<file path="src/rtl/inst_fetch_queue.sv">
// Instruction fetch front end: issues in-order reads for PC addresses, pairs each
// returned word with its address and buffers the pairs for decode; flush drops all.
module inst_fetch_queue #(
  parameter int ADDR_W = 32,
  parameter int INST_W = 32,
  parameter int DEPTH  = 4
) (
  input  logic                     clk,
  input  logic                     rst,
  input  logic [ADDR_W-1:0]        fetch_addr,
  input  logic                     fetch_valid,
  output logic                     fetch_ready,
  input  logic                     flush,
  output logic                     mem_req,
  output logic [ADDR_W-1:0]        mem_addr,
  input  logic                     mem_gnt,
  input  logic                     mem_rvalid,
  input  logic [INST_W-1:0]        mem_rdata,
  output logic                     inst_valid,
  input  logic                     inst_ready,
  output logic [INST_W-1:0]        inst_data,
  output logic [ADDR_W-1:0]        inst_addr,
  output logic [$clog2(DEPTH):0]   occupancy
);

  localparam int PW = $clog2(DEPTH);
  localparam int CW = PW + 1;
  localparam logic [CW:0] CREDITS = (CW+1)'(DEPTH);

  logic [ADDR_W-1:0] fifo_addr_q [DEPTH];
  logic [INST_W-1:0] fifo_data_q [DEPTH];
  logic [ADDR_W-1:0] pend_addr_q [DEPTH];

  logic [PW-1:0] rd_ptr_q, rd_ptr_d, wr_ptr_q, wr_ptr_d;
  logic [PW-1:0] prd_ptr_q, prd_ptr_d, pwr_ptr_q, pwr_ptr_d;
  logic [CW-1:0] occ_q, occ_d, out_q, out_d, disc_q, disc_d;
  logic          grant, rsp, drop, push, pop;

  // Credit rule: FIFO entries plus requests in flight never exceed DEPTH, so
  // neither queue can overflow however long decode stalls.
  assign mem_req     = rst & fetch_valid & ~flush
                     & (({1'b0, occ_q} + {1'b0, out_q}) < CREDITS);
  assign grant       = mem_req & mem_gnt;
  assign fetch_ready = grant;
  assign mem_addr    = fetch_addr;

  // A response with nothing outstanding is a protocol violation and is ignored.
  assign rsp  = mem_rvalid & (out_q != '0);
  assign drop = disc_q != '0;
  assign push = rsp & ~drop & ~flush;
  assign pop  = inst_valid & inst_ready & ~flush;

  assign inst_valid = occ_q != '0;
  assign inst_addr  = fifo_addr_q[rd_ptr_q];
  assign inst_data  = fifo_data_q[rd_ptr_q];
  assign occupancy  = occ_q;

  always_comb begin
    // NOTE: every _d is assigned on every path, so no latch can be inferred.
    pwr_ptr_d = pwr_ptr_q + PW'(grant);
    prd_ptr_d = prd_ptr_q + PW'(rsp);
    out_d     = out_q + CW'(grant) - CW'(rsp);
    wr_ptr_d  = wr_ptr_q + PW'(push);
    if (flush) begin
      occ_d    = '0;
      rd_ptr_d = wr_ptr_q;
      disc_d   = out_q - CW'(rsp);
    end else begin
      occ_d    = occ_q + CW'(push) - CW'(pop);
      rd_ptr_d = rd_ptr_q + PW'(pop);
      disc_d   = disc_q - CW'(rsp & drop);
    end
  end

  // NOTE: state updates use non-blocking assignments so every register samples
  // pre-edge values regardless of block evaluation order.
  always_ff @(posedge clk or negedge rst) begin
    if (!rst) begin
      rd_ptr_q  <= '0;
      wr_ptr_q  <= '0;
      prd_ptr_q <= '0;
      pwr_ptr_q <= '0;
      occ_q     <= '0;
      out_q     <= '0;
      disc_q    <= '0;
    end else begin
      rd_ptr_q  <= rd_ptr_d;
      wr_ptr_q  <= wr_ptr_d;
      prd_ptr_q <= prd_ptr_d;
      pwr_ptr_q <= pwr_ptr_d;
      occ_q     <= occ_d;
      out_q     <= out_d;
      disc_q    <= disc_d;
    end
  end

  // NOTE: the FIFO storage is reset because it drives inst_addr/inst_data
  // directly; the pending queue is not, as an entry is only read after a write.
  always_ff @(posedge clk or negedge rst) begin
    if (!rst) begin
      for (int i = 0; i < DEPTH; i++) begin
        fifo_addr_q[i] <= '0;
        fifo_data_q[i] <= '0;
      end
    end else if (push) begin
      fifo_addr_q[wr_ptr_q] <= pend_addr_q[prd_ptr_q];
      fifo_data_q[wr_ptr_q] <= mem_rdata;
    end
  end

  always_ff @(posedge clk) begin
    if (grant) pend_addr_q[pwr_ptr_q] <= fetch_addr;
  end

endmodule

</file>
<file path="config.mk">
export PLATFORM = ihp-sg13g2
export DESIGN_NAME = inst_fetch_queue
export DESIGN_NICKNAME = d
export VERILOG_FILES = /design/src/rtl/inst_fetch_queue.sv
export SDC_FILE = /design/constraint.sdc
export NUM_CORES = 1
export LEC_CHECK = 0
export BUFFER_PORTS_ARGS = -buffer_cell sg13g2_buf_1
export CAP_MARGIN = 20
export CORE_AREA = 22 22 267 270
export CTS_CLUSTER_DIAMETER = 150
export DETAILED_ROUTE_END_ITERATION = 10
export DIE_AREA = 0 0 289 292
export HOLD_SLACK_MARGIN = 0.05
export PLACE_DENSITY = 0.79
export SYNTH_ARGS = -nofsm -noshare
export SYNTH_HDL_FRONTEND = slang
export SYNTH_SLANG_ARGS = --single-unit
</file>
<file path="constraint.sdc">
create_clock -name clk -period 2.72 [get_ports clk]
set_input_delay 0.136 -clock clk [delete_from_list [all_inputs] [get_ports clk]]
set_output_delay 0.136 -clock clk [all_outputs]
set_load 0.01 [all_outputs]
</file>
# After elaboration in Yosys (flattened, before gate mapping)
# Memory sizes are Yosys's and may differ from the RTL's.
# Cells that the tools add are included.
# Widths: inputs -> output; s select.
[word_totals]
inputBits = 71
ff_bits = 273
elab_cells = 64
memories = 1
mem_bits_rw = 128
[memory_table]
columns = ["name", "words", "word_bits", "rd", "rd_clocked_by_memory_dff", "wr", "line", "source"]
rows = [
  ["pend_addr_q", 4, 32, 1, 0, 1, "32", "logic [ADDR_W-1:0] pend_addr_q [DEPTH];"],
]
[op_classes]
n_reduce_logical = 4
add_sub_neg = 11
muxes = 15
magnitude_cmp = 4
n_bitwise = 14
[ops]
columns = ["op", "n"]
rows = [
  ["$bwmux 128", 2],
  ["$mux 32", 5],
  ["$bmux 32 s2", 2],
  ["$demux 32 s2", 1],
  ["$sub 3x1->3", 4],
  ["$and 1x1->1", 10],
  ["$reduce_bool 3->1", 3],
  ["$add 2x1->2", 4],
  ["$add 3x1->3", 2],
  ["$ge 3x3->1 const B", 2],
  ["$mux 3", 2],
  ["$not 2->3", 2],
  ["$add 3x3->4", 1],
  ["$lt 4x3->1 const B", 1],
  ["$lt 3x1->1 const B", 1],
  ["$mux 1", 2],
  ["$mux 2", 1],
  ["$not 1->1", 2],
  ["$logic_and 1x1->1", 1],
]

# Logic depth before layout (Yosys ltp)
# Gate-level depths: netlist (run 1).
[logic_depth]
ltp_word = 7
depth_mapped = 8
mapped_depth_nobuf = 5

# Worst setup path before layout (run 1)
# No wires, ideal clock.
[synth_path]
path_kind = "flip-flop to flip-flop"
startpoint = "register occ_q[1], in the netlist occupancy[1]"
endpoint = "memory pend_addr_q[3][10]"
path_stages_with_launch = 8
setup_slack_ns = 1.353
arrival_ns = 1.245
required_time_ns = 2.598
n_path_buf = 3
period_less_slack_ns = 1.367
path_cell_list = "dfrbpq_1 buf_16 a21oi_2 nand4_1 buf_4 nor4_2 buf_8 mux2_1"
[synth_between]
elab_chain_cells = 6
[synth_rtl]
columns = ["item", "line", "source"]
rows = [
  ["start: declaration", "36", "logic [CW-1:0] occ_q, occ_d, out_q, out_d, disc_q, disc_d;"],
  ["start signal: assignment", "83", "occ_q <= '0;"],
  ["start signal: assignment", "91", "occ_q <= occ_d;"],
  ["$add 3x3->4", "42", "& (({1'b0, occ_q} + {1'b0, out_q}) < CREDITS);"],
  ["$lt 4x3->1", "42", ""],
  ["$and 1x1->1", "42", ""],
  ["$and 1x1->1", "43", "assign grant = mem_req & mem_gnt;"],
  ["$mux 1", "112", "if (grant) pend_addr_q[pwr_ptr_q] <= fetch_addr;"],
  ["$mux 1 (not written as such)", "112", ""],
  ["end: declaration", "32", ""],
]
# No other way between the ends.

# Final worst setup path (run 1)
[layout_path]
startpoint = "register out_q[1]"
endpoint = "memory pend_addr_q[0][13]"
[layout_between]
elab_chain_cells = 6
[layout_rtl]
columns = ["item", "line", "source"]
rows = [
  ["start: declaration", "36", ""],
  ["start signal: assignment", "92", "out_q <= out_d;"],
  ["$add 3x3->4", "42", ""],
  ["$lt 4x3->1", "42", ""],
  ["$and 1x1->1", "42", ""],
  ["$and 1x1->1", "43", ""],
  ["$mux 1", "112", ""],
  ["$mux 1 (not written as such)", "112", ""],
]
# No other way between the ends.

==> results_dict.tcl, run 1 <==
set metrics [dict create \
    outcome "completed" \
    crit_path_start_kind "flop" \
    fin_crit_sh_pct 75.94 \
    die_width_um 289 \
    worst_pin_slew_ns 0.6335 \
    grt_usage_pct 8.706 \
    yosys.area.top_type "dfrbpq_1" \
    clkPwrFrac_pct 22.7 \
    clk_latency_ns 0.33 \
    place_area_um2 34540 \
    arrival_ns 2.28 \
    rsz0062_at_grt "false" \
    grt.overflow.total 0 \
    slew_headroom_pct 74.73 \
    clk_path_buf_depth 3 \
    fin_tns_setup_ns 0 \
    syn_area_per_cell_um2 30.19 \
    period_needed_ns 2.066 \
    wl_per_cell_um 36.65 \
    peakVddDrop_uv 9489 \
    die_height_um 292 \
    nets 1605 \
    antenna_found_initial 0 \
    first_global_vias 11490 \
    htreeDepth 3 \
    drv_fanout 0 \
    p_seq_share_pct 54.7 \
    fin_cells 1539 \
    p_switching_mw 4.408 \
    synth-seq-cells 401 \
    swShare_pct 20.19 \
    leakagePower_nw 1680 \
    setup_violations 0 \
    rrSetupSlack_ns 0.65 \
    max-cap-violations 0 \
    ant_nets 0 \
    dp_hpwl_um 41430 \
    path_class "flop to flop" \
    design_area_um2 38310 \
    grt_max_degree 9 \
    route.detailed.drc 0 \
    synthTopCellsByCount "dfrbpq_1, mux2_1, mux4_1" \
    num_vias 9976 \
    worstSetupEndpointType "flop" \
    seq_area_frac_synth_pct 60.20 \
    cts_buffers 60 \
    p_per_area_nw_per_um2 569.8 \
    grt_first_pass_wirelength_um 86470 \
    yosysMostFrequentCell "dfrbpq_1" \
    cellInternalPower_mw 17.42 \
    cts_setup_buffers 0 \
    yosys-top-cells-area "dfrbpq_1, mux2_1, mux4_1" \
    drt_first_iter_violations 388 \
    synth_cell_type_count 33 \
    yosysWarnings 1 \
    dieArea_um2 84390 \
    pwr-share-comb_pct 22.5 \
    synthCells 1081 \
    drv_slew 0 \
    clkSlewWorstSetupHoldPaths_ns 0.03 \
    syn_to_final_growth_pct 17.40 \
    fmax_ghz 0.4841 \
    cts_sinks 401 \
    drt-total-wl_um 56400 \
    crit_fanout 8 \
    gp_congestion 0.5333 \
    nWellTaps 0 \
    cts_root_buf "buf_8" \
    cts_tree "done" \
    yosysTopAreaCellShare_pct 60.20 \
    hold_viol 0 \
    layout-drive-gt1-share_pct 6.043 \
    port_buffers 172 \
    synth_area_um2 32630 \
    drt-pass1-iter-count 4 \
    synthFlopType "dfrbpq_1" \
    place_inst 1413 \
    routed_via_density 6.482 \
    core_um2 60150 \
    critPathRequiredTime_ns 2.93 \
    fin_skew_ns 0.009125 \
    io_pins 173 \
    start_util_pct 54.25 \
    min_path_type "input port to flop" \
    rows 65 \
    n_antenna_cell 0 \
]
-- registers in the layout, indices dropped and copies added (netlist names) --
register and flops:
pwr_ptr_q 2, fifo_addr_q 128, disc_q 3, rd_ptr_q 2, occupancy 3, fifo_data_q 128
out_q 3, prd_ptr_q 2, wr_ptr_q 2, pend_addr_q 128
-- path summary, 6_finish.rpt --
| check | start | end | cells past startpoint |
|---|---|---|---|
| worst max-delay path | out_q[1] | pend_addr_q[0][13] | 5 |
| worst min-delay path | flush | disc_q[2] | 3 |
| worst max register to register | out_q[1] | pend_addr_q[0][13] | 5 |
| worst min register to register | prd_ptr_q[1] | prd_ptr_q[1] | 1 |
| max in group asynchronous | rst | fifo_data_q[103] | 7 |
| min in group asynchronous | rst | fifo_addr_q[89] | 1 |
-- kinds of logic (layout without fill, tap and decap cells) --
kind of cell	after synthesis	in the layout	synth area share, %
flops	401	401	60.20
compound gates	15	15	0.4726
simple gates	55	55	1.885
xor+xnor	11	11	0.4893
other cells	1	128	0.02224
mux	485	485	32.84
buf+inv	113	444	4.092
-- routing by layer --
| layer | part of all wire [%] | vias up | routed length, um | global-route usage (%) |
|---|---|---|---|---|
| Metal5 | 0 | - | 0 | 0 |
| Metal3 | 45 | 67 | 25420 | 14.08 |
| Metal1 | - | 5213 | - | - |
| Metal2 | 54 | 4696 | 30440 | 21.33 |
| Metal4 | 0.95 | 0 | 538 | 0.2315 |
-- placed cells by master (no fill, tap or decap), types with 4 or more instances in the layout --
cell type      count
dfrbpq_1         401
xnor2_1            8
nor3_1             4
inv_1              8
nand2_1            5
nand2b_1           8
nor2b_1            5
buf_1            294
nor4_2             7
o21ai_1            5
dlygate4sd3_1     59
a21oi_1            6
nor2_1             5
mux4_1            96
tiehi            128
buf_2             17
buf_8              9
buf_16            57
mux2_1           389
-- critical path, stage by stage (launching register included) --
cell	delay (ns)
dfrbpq_1	0.25
a21oi_2	0.11
nand4_1	0.40
nor4_2	0.63
buf_1	0.33
mux2_1	0.21
-- area by class of cell --
cell class | count | area (um2)
clock inverter | 1 | 5.443
multi-input combinational | 566 | 11640
tie | 128 | 929.0
inverter | 7 | 38.10
timing repair buffer | 370 | 3251
sequential | 401 | 19640
clock buffer | 66 | 2798
fill | 2556 | 21840
-- stage by stage --
step	utilization [%]	hold slack [ns]	power [mW]	setup WS [ns]
global placement	57.43	0.2951	16.75	0.7200
global route	63.70	0.05266	22.61	0.5137
finish	63.70	0.07442	21.83	0.6545
CTS	63.67	0.05058	21.95	0.6672
detailed placement	57.43	0.2944	16.93	0.6678
floorplan	-	0.2330	15.50	1.353
-- power by group through the flow --
stage	sequential [mW]	combinational [mW]	clock, mW
5_1_grt	12.1	5.30	5.19
6_report	11.9	4.92	4.96
3_5_place_dp	12.0	4.90	0
4_1_cts	12.0	4.99	4.99
2_1_floorplan	11.7	3.84	0
3_3_place_gp	12.0	4.80	0
-- what timing repair did --
action | 4_1_cts | 5_1_grt
setup endpoints to repair | 0 | 0
hold endpoints to repair | 220 | 2
resized for setup | 0 | 0
hold buffers | 58 | 1
(Power assumes the default switching activity.)
==> inputs of run 2 (changes only) <==
--- a/config.mk
+++ b/config.mk
@@ -7,10 +7,10 @@
 export LEC_CHECK = 0
 export BUFFER_PORTS_ARGS = -buffer_cell sg13g2_buf_1
 export CAP_MARGIN = 20
-export CORE_AREA = 22 22 267 270
+export CORE_AREA = 22 22 272 275
 export CTS_CLUSTER_DIAMETER = 150
 export DETAILED_ROUTE_END_ITERATION = 10
-export DIE_AREA = 0 0 289 292
+export DIE_AREA = 0 0 294 297
 export HOLD_SLACK_MARGIN = 0.05
 export PLACE_DENSITY = 0.79
 export SYNTH_ARGS = -nofsm -noshare
==> constraint.sdc (replaced) <==
create_clock -name clk -period 1.75 [get_ports clk]
set_input_delay 0.0875 -clock clk [delete_from_list [all_inputs] [get_ports clk]]
set_output_delay 0.0875 -clock clk [all_outputs]
set_load 0.01 [all_outputs]
==> run 2 against run 1 <==
  * Sequential cell count unchanged
  * Critical path type unchanged
  * Clock skew grew 0.0033 ns
  * Highest routed layer unchanged
  * Total power grew 56%
  * Combinational power rose by 57%
  * Setup slack got worse by 0.51 ns
  * Fmax increased by 29%
  * Via count increased by 0.76%
  * Non-clock buffer count rose by 27
  * Sequential share of layout area fell by 0.56 points
  * Count of clock-buffer cells in the layout unchanged
  * Clock power is 55% higher
  * Worst hold slack is essentially flat
==> results_dict.tcl, run 2 (synthesis gave the netlist of run 1 again) <==
set metrics [dict create \
    core_um2 62270 \
    cts_root_buf "buf_8" \
    fmax_ghz 0.6235 \
    clkPwrFrac_pct 22.7 \
    dieArea_um2 87320 \
    critPathRequiredTime_ns 1.96 \
    fin_crit_sh_pct 91.64 \
    wl_per_cell_um 35.98 \
    first_global_vias 11440 \
    rows 66 \
    antenna_found_initial 0 \
    final_common_cell "dfrbpq_1" \
    max-cap-violations 0 \
    final_cell_mix "dfrbpq_1, mux2_1, buf_1" \
    crit_slowest_cell "dfrbpq_1" \
    nWellTaps 0 \
    crit_path_start_kind "flop" \
    rsz0062_at_grt "false" \
    wl_metal4_um 424 \
    grt_first_pass_wirelength_um 85900 \
    cpPeakStageDelay_ns 0.27 \
    setup_violations 0 \
    ant_nets 0 \
    drt-pass1-iter-count 4 \
    drv_fanout 0 \
    leakagePower_nw 1793 \
    final_util_pct 62.21 \
    num_vias 10050 \
    metal3RoutedLength_um 25390 \
    grt_usage_pct 8.397 \
    p_seq_share_pct 54.6 \
    crit_start "out_q[1]" \
    path_class "flop to flop" \
    pwr-share-comb_pct 22.7 \
    fin_skew_ns 0.01243 \
    worst_pin_slew_ns 0.3320 \
    outcome "completed" \
    drt-total-wl_um 56350 \
    die_width_um 294 \
    start_util_pct 52.40 \
    syn_to_final_growth_pct 18.71 \
    clk_latency_ns 0.34 \
    p_switching_mw 6.845 \
    swShare_pct 20.15 \
    n_antenna_cell 0 \
    clkSlewWorstSetupHoldPaths_ns 0.03 \
    io_pins 173 \
    clk_path_buf_depth 3 \
    htreeDepth 3 \
    hold_viol 0 \
    min_path_type "input port to flop" \
    cts_tree "done" \
    drt_first_iter_violations 397 \
    reg.largest.list "fifo_addr_q: 128 flops, fifo_data_q: 128 flops, pend_addr_q: 128 flops" \
    port_buffers 172 \
    peakVddDrop_uv 11060 \
    metal2_length_um 30530 \
    grt_max_degree 9 \
    gp_congestion 0.5227 \
    layout-drive-gt1-share_pct 8.238 \
    cts_sinks 401 \
    nets 1632 \
    fin_tns_setup_ns 0 \
    routed_via_density 6.419 \
    route.detailed.drc 0 \
    drv_slew 0 \
    min_from "inst_ready" \
    period_needed_ns 1.604 \
    worstSetupEndpointType "flop" \
    cellInternalPower_mw 27.12 \
    cts_buffers 60 \
    r2r-start "out_q[1]" \
    worstPathCellList "nor3_2, nand3b_1, nor4_1, buf_2, buf_2, buf_1, mux2_1" \
    slew_headroom_pct 86.76 \
    whs_ns 0.07427 \
    crit_fanout 8 \
    die_height_um 297 \
    arrival_ns 1.82 \
    grt.overflow.total 0 \
    dp_hpwl_um 41530 \
    p_per_area_nw_per_um2 876.8 \
    cpMostUsedCell "buf_2" \
]
==> run 2: cell count changes in the layout (fill, tap and decap cells not counted) <==
| cell | previous run | this run |
|---|---|---|
| buf_4 | 0 | 7 |
| buf_1 | 294 | 279 |
| buf_2 | 17 | 41 |
| buf_8 | 9 | 14 |
| dlygate4sd3_1 | 59 | 65 |
==> run 2: cell type report <==
| cell class | count | area [um2] |
|---|---|---|
| Clock buffer | 66 | 2798 |
| Clock inverter | 1 | 5.443 |
| Fill cell | 2704 | 23530 |
| Inverter | 7 | 38.10 |
| Multi-Input combinational cell | 566 | 11640 |
| Sequential cell | 401 | 19640 |
| Tie cell | 128 | 929.0 |
| Timing Repair Buffer | 397 | 3678 |
==> run 2: routing by layer <==
layer	vias up	part of all wire, %	GRT usage, %
Metal1	5255	-	-
Metal2	4734	54	20.56
Metal3	63	45	13.58
Metal4	0	0.75	0.1175
Metal5	-	0	0
==> run 2: worst paths after layout <==
kind | slack [ns] | to | depth (start not counted)
setup / recovery | 0.15 | fifo_data_q[9] | 7
hold / removal | 0.07 | rd_ptr_q[1] | 4
hold reg to reg | 0.31 | fifo_addr_q[97] | 1
min in group asynchronous | 0.21 | fifo_addr_q[90] | 2
setup reg to reg | 0.15 | fifo_data_q[9] | 7
max in group asynchronous | 0.64 | fifo_data_q[65] | 5
==> run 2: stage by stage <==
step	std cells	cell area, um2	power [mW]	setup WS [ns]
final	1566	38740	33.97	0.1463
after global routing	1566	38740	35.13	0.002543
after CTS	1566	38740	34.12	0.1517
after detailed placement	1433	34860	26.31	-0.009745
after global placement	1432	34860	26.03	0.1872
after floorplan	1208	33550	24.09	0.3829
==> run 2: worst max-delay path, delay by kind of cell (launching register included) <==
family / cells / cell delay (ns)
and+or+nand+nor: 3 / 0.42
muxes: 1 / 0.23
buffers and inverters: 3 / 0.57
DFF: 1 / 0.27
==> run 2: power groups by stage <==
stage               registers [mW]  logic (mW)  clock network, mW
finish                        18.6        7.71               7.70
global route                  18.8        8.27               8.03
CTS                           18.6        7.80               7.73
detailed placement            18.7        7.65                  0
global placement              18.5        7.49                  0
floorplan                     18.1        5.96                  0
==> run 2: timing repair <==
action                                 CTS  global route
gates resized for setup                  0             0
setup endpoints to repair                2             0
setup buffers                            1             0
hold buffers                            65             0
endpoints found under the hold margin  257             0
==> inputs of run 3 (changes only) <==
--- a/config.mk
+++ b/config.mk
@@ -13,6 +13,7 @@
 export DIE_AREA = 0 0 294 297
 export HOLD_SLACK_MARGIN = 0.05
 export PLACE_DENSITY = 0.79
+export RECOVER_POWER = 50
 export SYNTH_ARGS = -nofsm -noshare
 export SYNTH_HDL_FRONTEND = slang
 export SYNTH_SLANG_ARGS = --single-unit
==> run 3 against run 2 <==
  * Largest power group unchanged
  * Design area about the same
  * Global-route usage unchanged
  * Critical endpoint is now pend_addr_q[1][27]
  * Clock skew about the same
  * Register-to-register slack is essentially flat
==> results_dict.tcl, run 3 (synthesis gave the netlist of run 1 again) <==
set metrics [dict create \
    crit_path_start_kind "flop" \
    cts-resized-gates 0 \
    reg.largest.list "fifo_addr_q: 128 flops, fifo_data_q: 128 flops, pend_addr_q: 128 flops" \
    metal2_length_um 30520 \
    grt_usage_pct 8.397 \
    holdPathStages 4 \
    first_global_vias 11440 \
    rows 66 \
    clk_latency_ns 0.34 \
    num_vias 10080 \
    clkSlewWorstSetupHoldPaths_ns 0.03 \
    routed_via_density 6.436 \
    peakVddDrop_uv 11060 \
    period_needed_ns 1.591 \
    wl_per_cell_um 35.98 \
    power_mw 33.97 \
    fill_cells 2706 \
    drt-total-wl_um 56340 \
    whs_ns 0.07426 \
    rsz0062_at_grt "false" \
    hold_viol 0 \
    fin_tns_setup_ns 0 \
    cpPeakStageDelay_ns 0.25 \
    worstReg2RegEnd "pend_addr_q[1][27]" \
    min_path_type "input port to flop" \
    r2r-start "occupancy[2]" \
    route.detailed.drc 0 \
    gp_congestion 0.5227 \
    ff2ff_path_depth 7 \
    syn_to_final_growth_pct 18.67 \
    grt.overflow.total 0 \
    start_util_pct 52.40 \
    layout-drive-gt1-share_pct 7.982 \
    fin_crit_sh_pct 90.91 \
    antenna_found_initial 0 \
    cp_num_buf_inv 3 \
    clkPwrFrac_pct 22.7 \
    fin_skew_ns 0.01200 \
    wl_metal4_um 418 \
    worstPathCellList "a21oi_2, nand4_1, buf_1, nor4_2, buf_8, buf_1, mux2_1" \
    drv_fanout 0 \
    rrSetupSlack_ns 0.16 \
    final_cell_mix "dfrbpq_1, mux2_1, buf_1" \
    min_from "inst_ready" \
    crit_fanout 8 \
    die_height_um 297 \
    worst_pin_slew_ns 0.3950 \
    htreeDepth 3 \
    setup_violations 0 \
    dieArea_um2 87320 \
    max-cap-violations 0 \
    cpMostUsedCell "buf_1" \
    swShare_pct 20.16 \
    holdPathEnd "rd_ptr_q[1]" \
    final_common_cell "dfrbpq_1" \
    cts_root_buf "buf_8" \
    crit_slowest_cell "dfrbpq_1" \
    final_util_pct 62.19 \
    drt_first_iter_violations 391 \
    arrival_ns 1.80 \
    critPathRequiredTime_ns 1.96 \
    core_um2 62270 \
    port_buffers 172 \
    design_area_um2 38720 \
    cellInternalPower_mw 27.12 \
    grt_max_degree 9 \
    drv_slew 0 \
    slew_headroom_pct 84.25 \
    fmax_ghz 0.6286 \
    leakagePower_nw 1793 \
    worstSetupEndpointType "flop" \
    clk_path_buf_depth 3 \
    multi_input_area_um2 11640 \
    nets 1632 \
    pwr-share-comb_pct 22.7 \
    drt-pass1-iter-count 4 \
    p_switching_mw 6.848 \
    cts_sinks 401 \
    n_antenna_cell 0 \
    outcome "completed" \
    dp_hpwl_um 41530 \
    io_pins 173 \
    grt_first_pass_wirelength_um 85900 \
    register_area_um2 19640 \
    p_per_area_nw_per_um2 877.2 \
    path_class "flop to flop" \
    die_width_um 294 \
    p_seq_share_pct 54.6 \
    ant_nets 0 \
    place_area_um2 34860 \
    metal3RoutedLength_um 25410 \
    cts_buffers 60 \
    cp_top_family "buffers and inverters" \
    cts_tree "done" \
    nWellTaps 0 \
]
[run 3: changes by cell type in the layout (fill, tap and decap cells not counted)]
cell and change:
buf_4 -1, buf_2 -3, buf_1 +4
[run 3: power groups by stage]
| stage | Sequential, mW | Clock, mW | Combinational [mW] |
|---|---|---|---|
| 5_1_grt | 18.8 | 8.03 | 8.27 |
| 3_5_place_dp | 18.7 | 0 | 7.65 |
| 2_1_floorplan | 18.1 | 0 | 5.96 |
| 4_1_cts | 18.6 | 7.73 | 7.80 |
| 6_report | 18.6 | 7.70 | 7.71 |
| 3_3_place_gp | 18.5 | 0 | 7.49 |
[run 3: what timing repair did]
action | in CTS | in global routing
setup endpoints to repair | 2 | 0
endpoints found under the hold margin | 257 | 0
setup buffers | 1 | 0
hold buffers | 65 | 0
[run 3: worst max path at each step]
stage / startpoint / to / slack, ns / cells after the start
global placement: out_q[1] / fifo_addr_q[78] / 0.19 / 6
detailed placement: out_q[1] / fifo_data_q[9] / -0.01 / 7
floorplan: occupancy[1] / pend_addr_q[3][10] / 0.38 / 7
global route: out_q[1] / fifo_data_q[114] / 0.007 / 7
CTS: occupancy[2] / pend_addr_q[1][25] / 0.15 / 7
finish: occupancy[2] / pend_addr_q[1][27] / 0.16 / 7
[run 3: area by class of cell]
| cell class | count | area share [%] |
|---|---|---|
| Tie cell | 128 | 2.399 |
| Clock buffer | 66 | 7.225 |
| Inverter | 7 | 0.09839 |
| Clock inverter | 1 | 0.01406 |
| Sequential cell | 401 | 50.73 |
| Timing Repair Buffer | 397 | 9.464 |
| Multi-Input combinational cell | 566 | 30.07 |
[run 3: layer usage]
layer | vias up | track usage, % | share of wire, %
Metal5 | - | 0 | 0
Metal4 | 0 | 0.1175 | 0.74
Metal3 | 68 | 13.58 | 45
Metal2 | 4756 | 20.56 | 54
Metal1 | 5254 | - | -
[run 3: worst reg2reg max path: stages, from the launching register on]
cell and delay, ns:
dfrbpq_1 0.25, a21oi_2 0.11, nand4_1 0.15, buf_1 0.18, nor4_2 0.20, buf_8 0.14
buf_1 0.22, mux2_1 0.21
[run 3: stage by stage]
step	setup slack [ns]	std cells
finish	0.1591	1566
global route	0.007467	1566
CTS	0.1517	1566
detailed placement	-0.009745	1433
global placement	0.1872	1432
floorplan	0.3829	1208
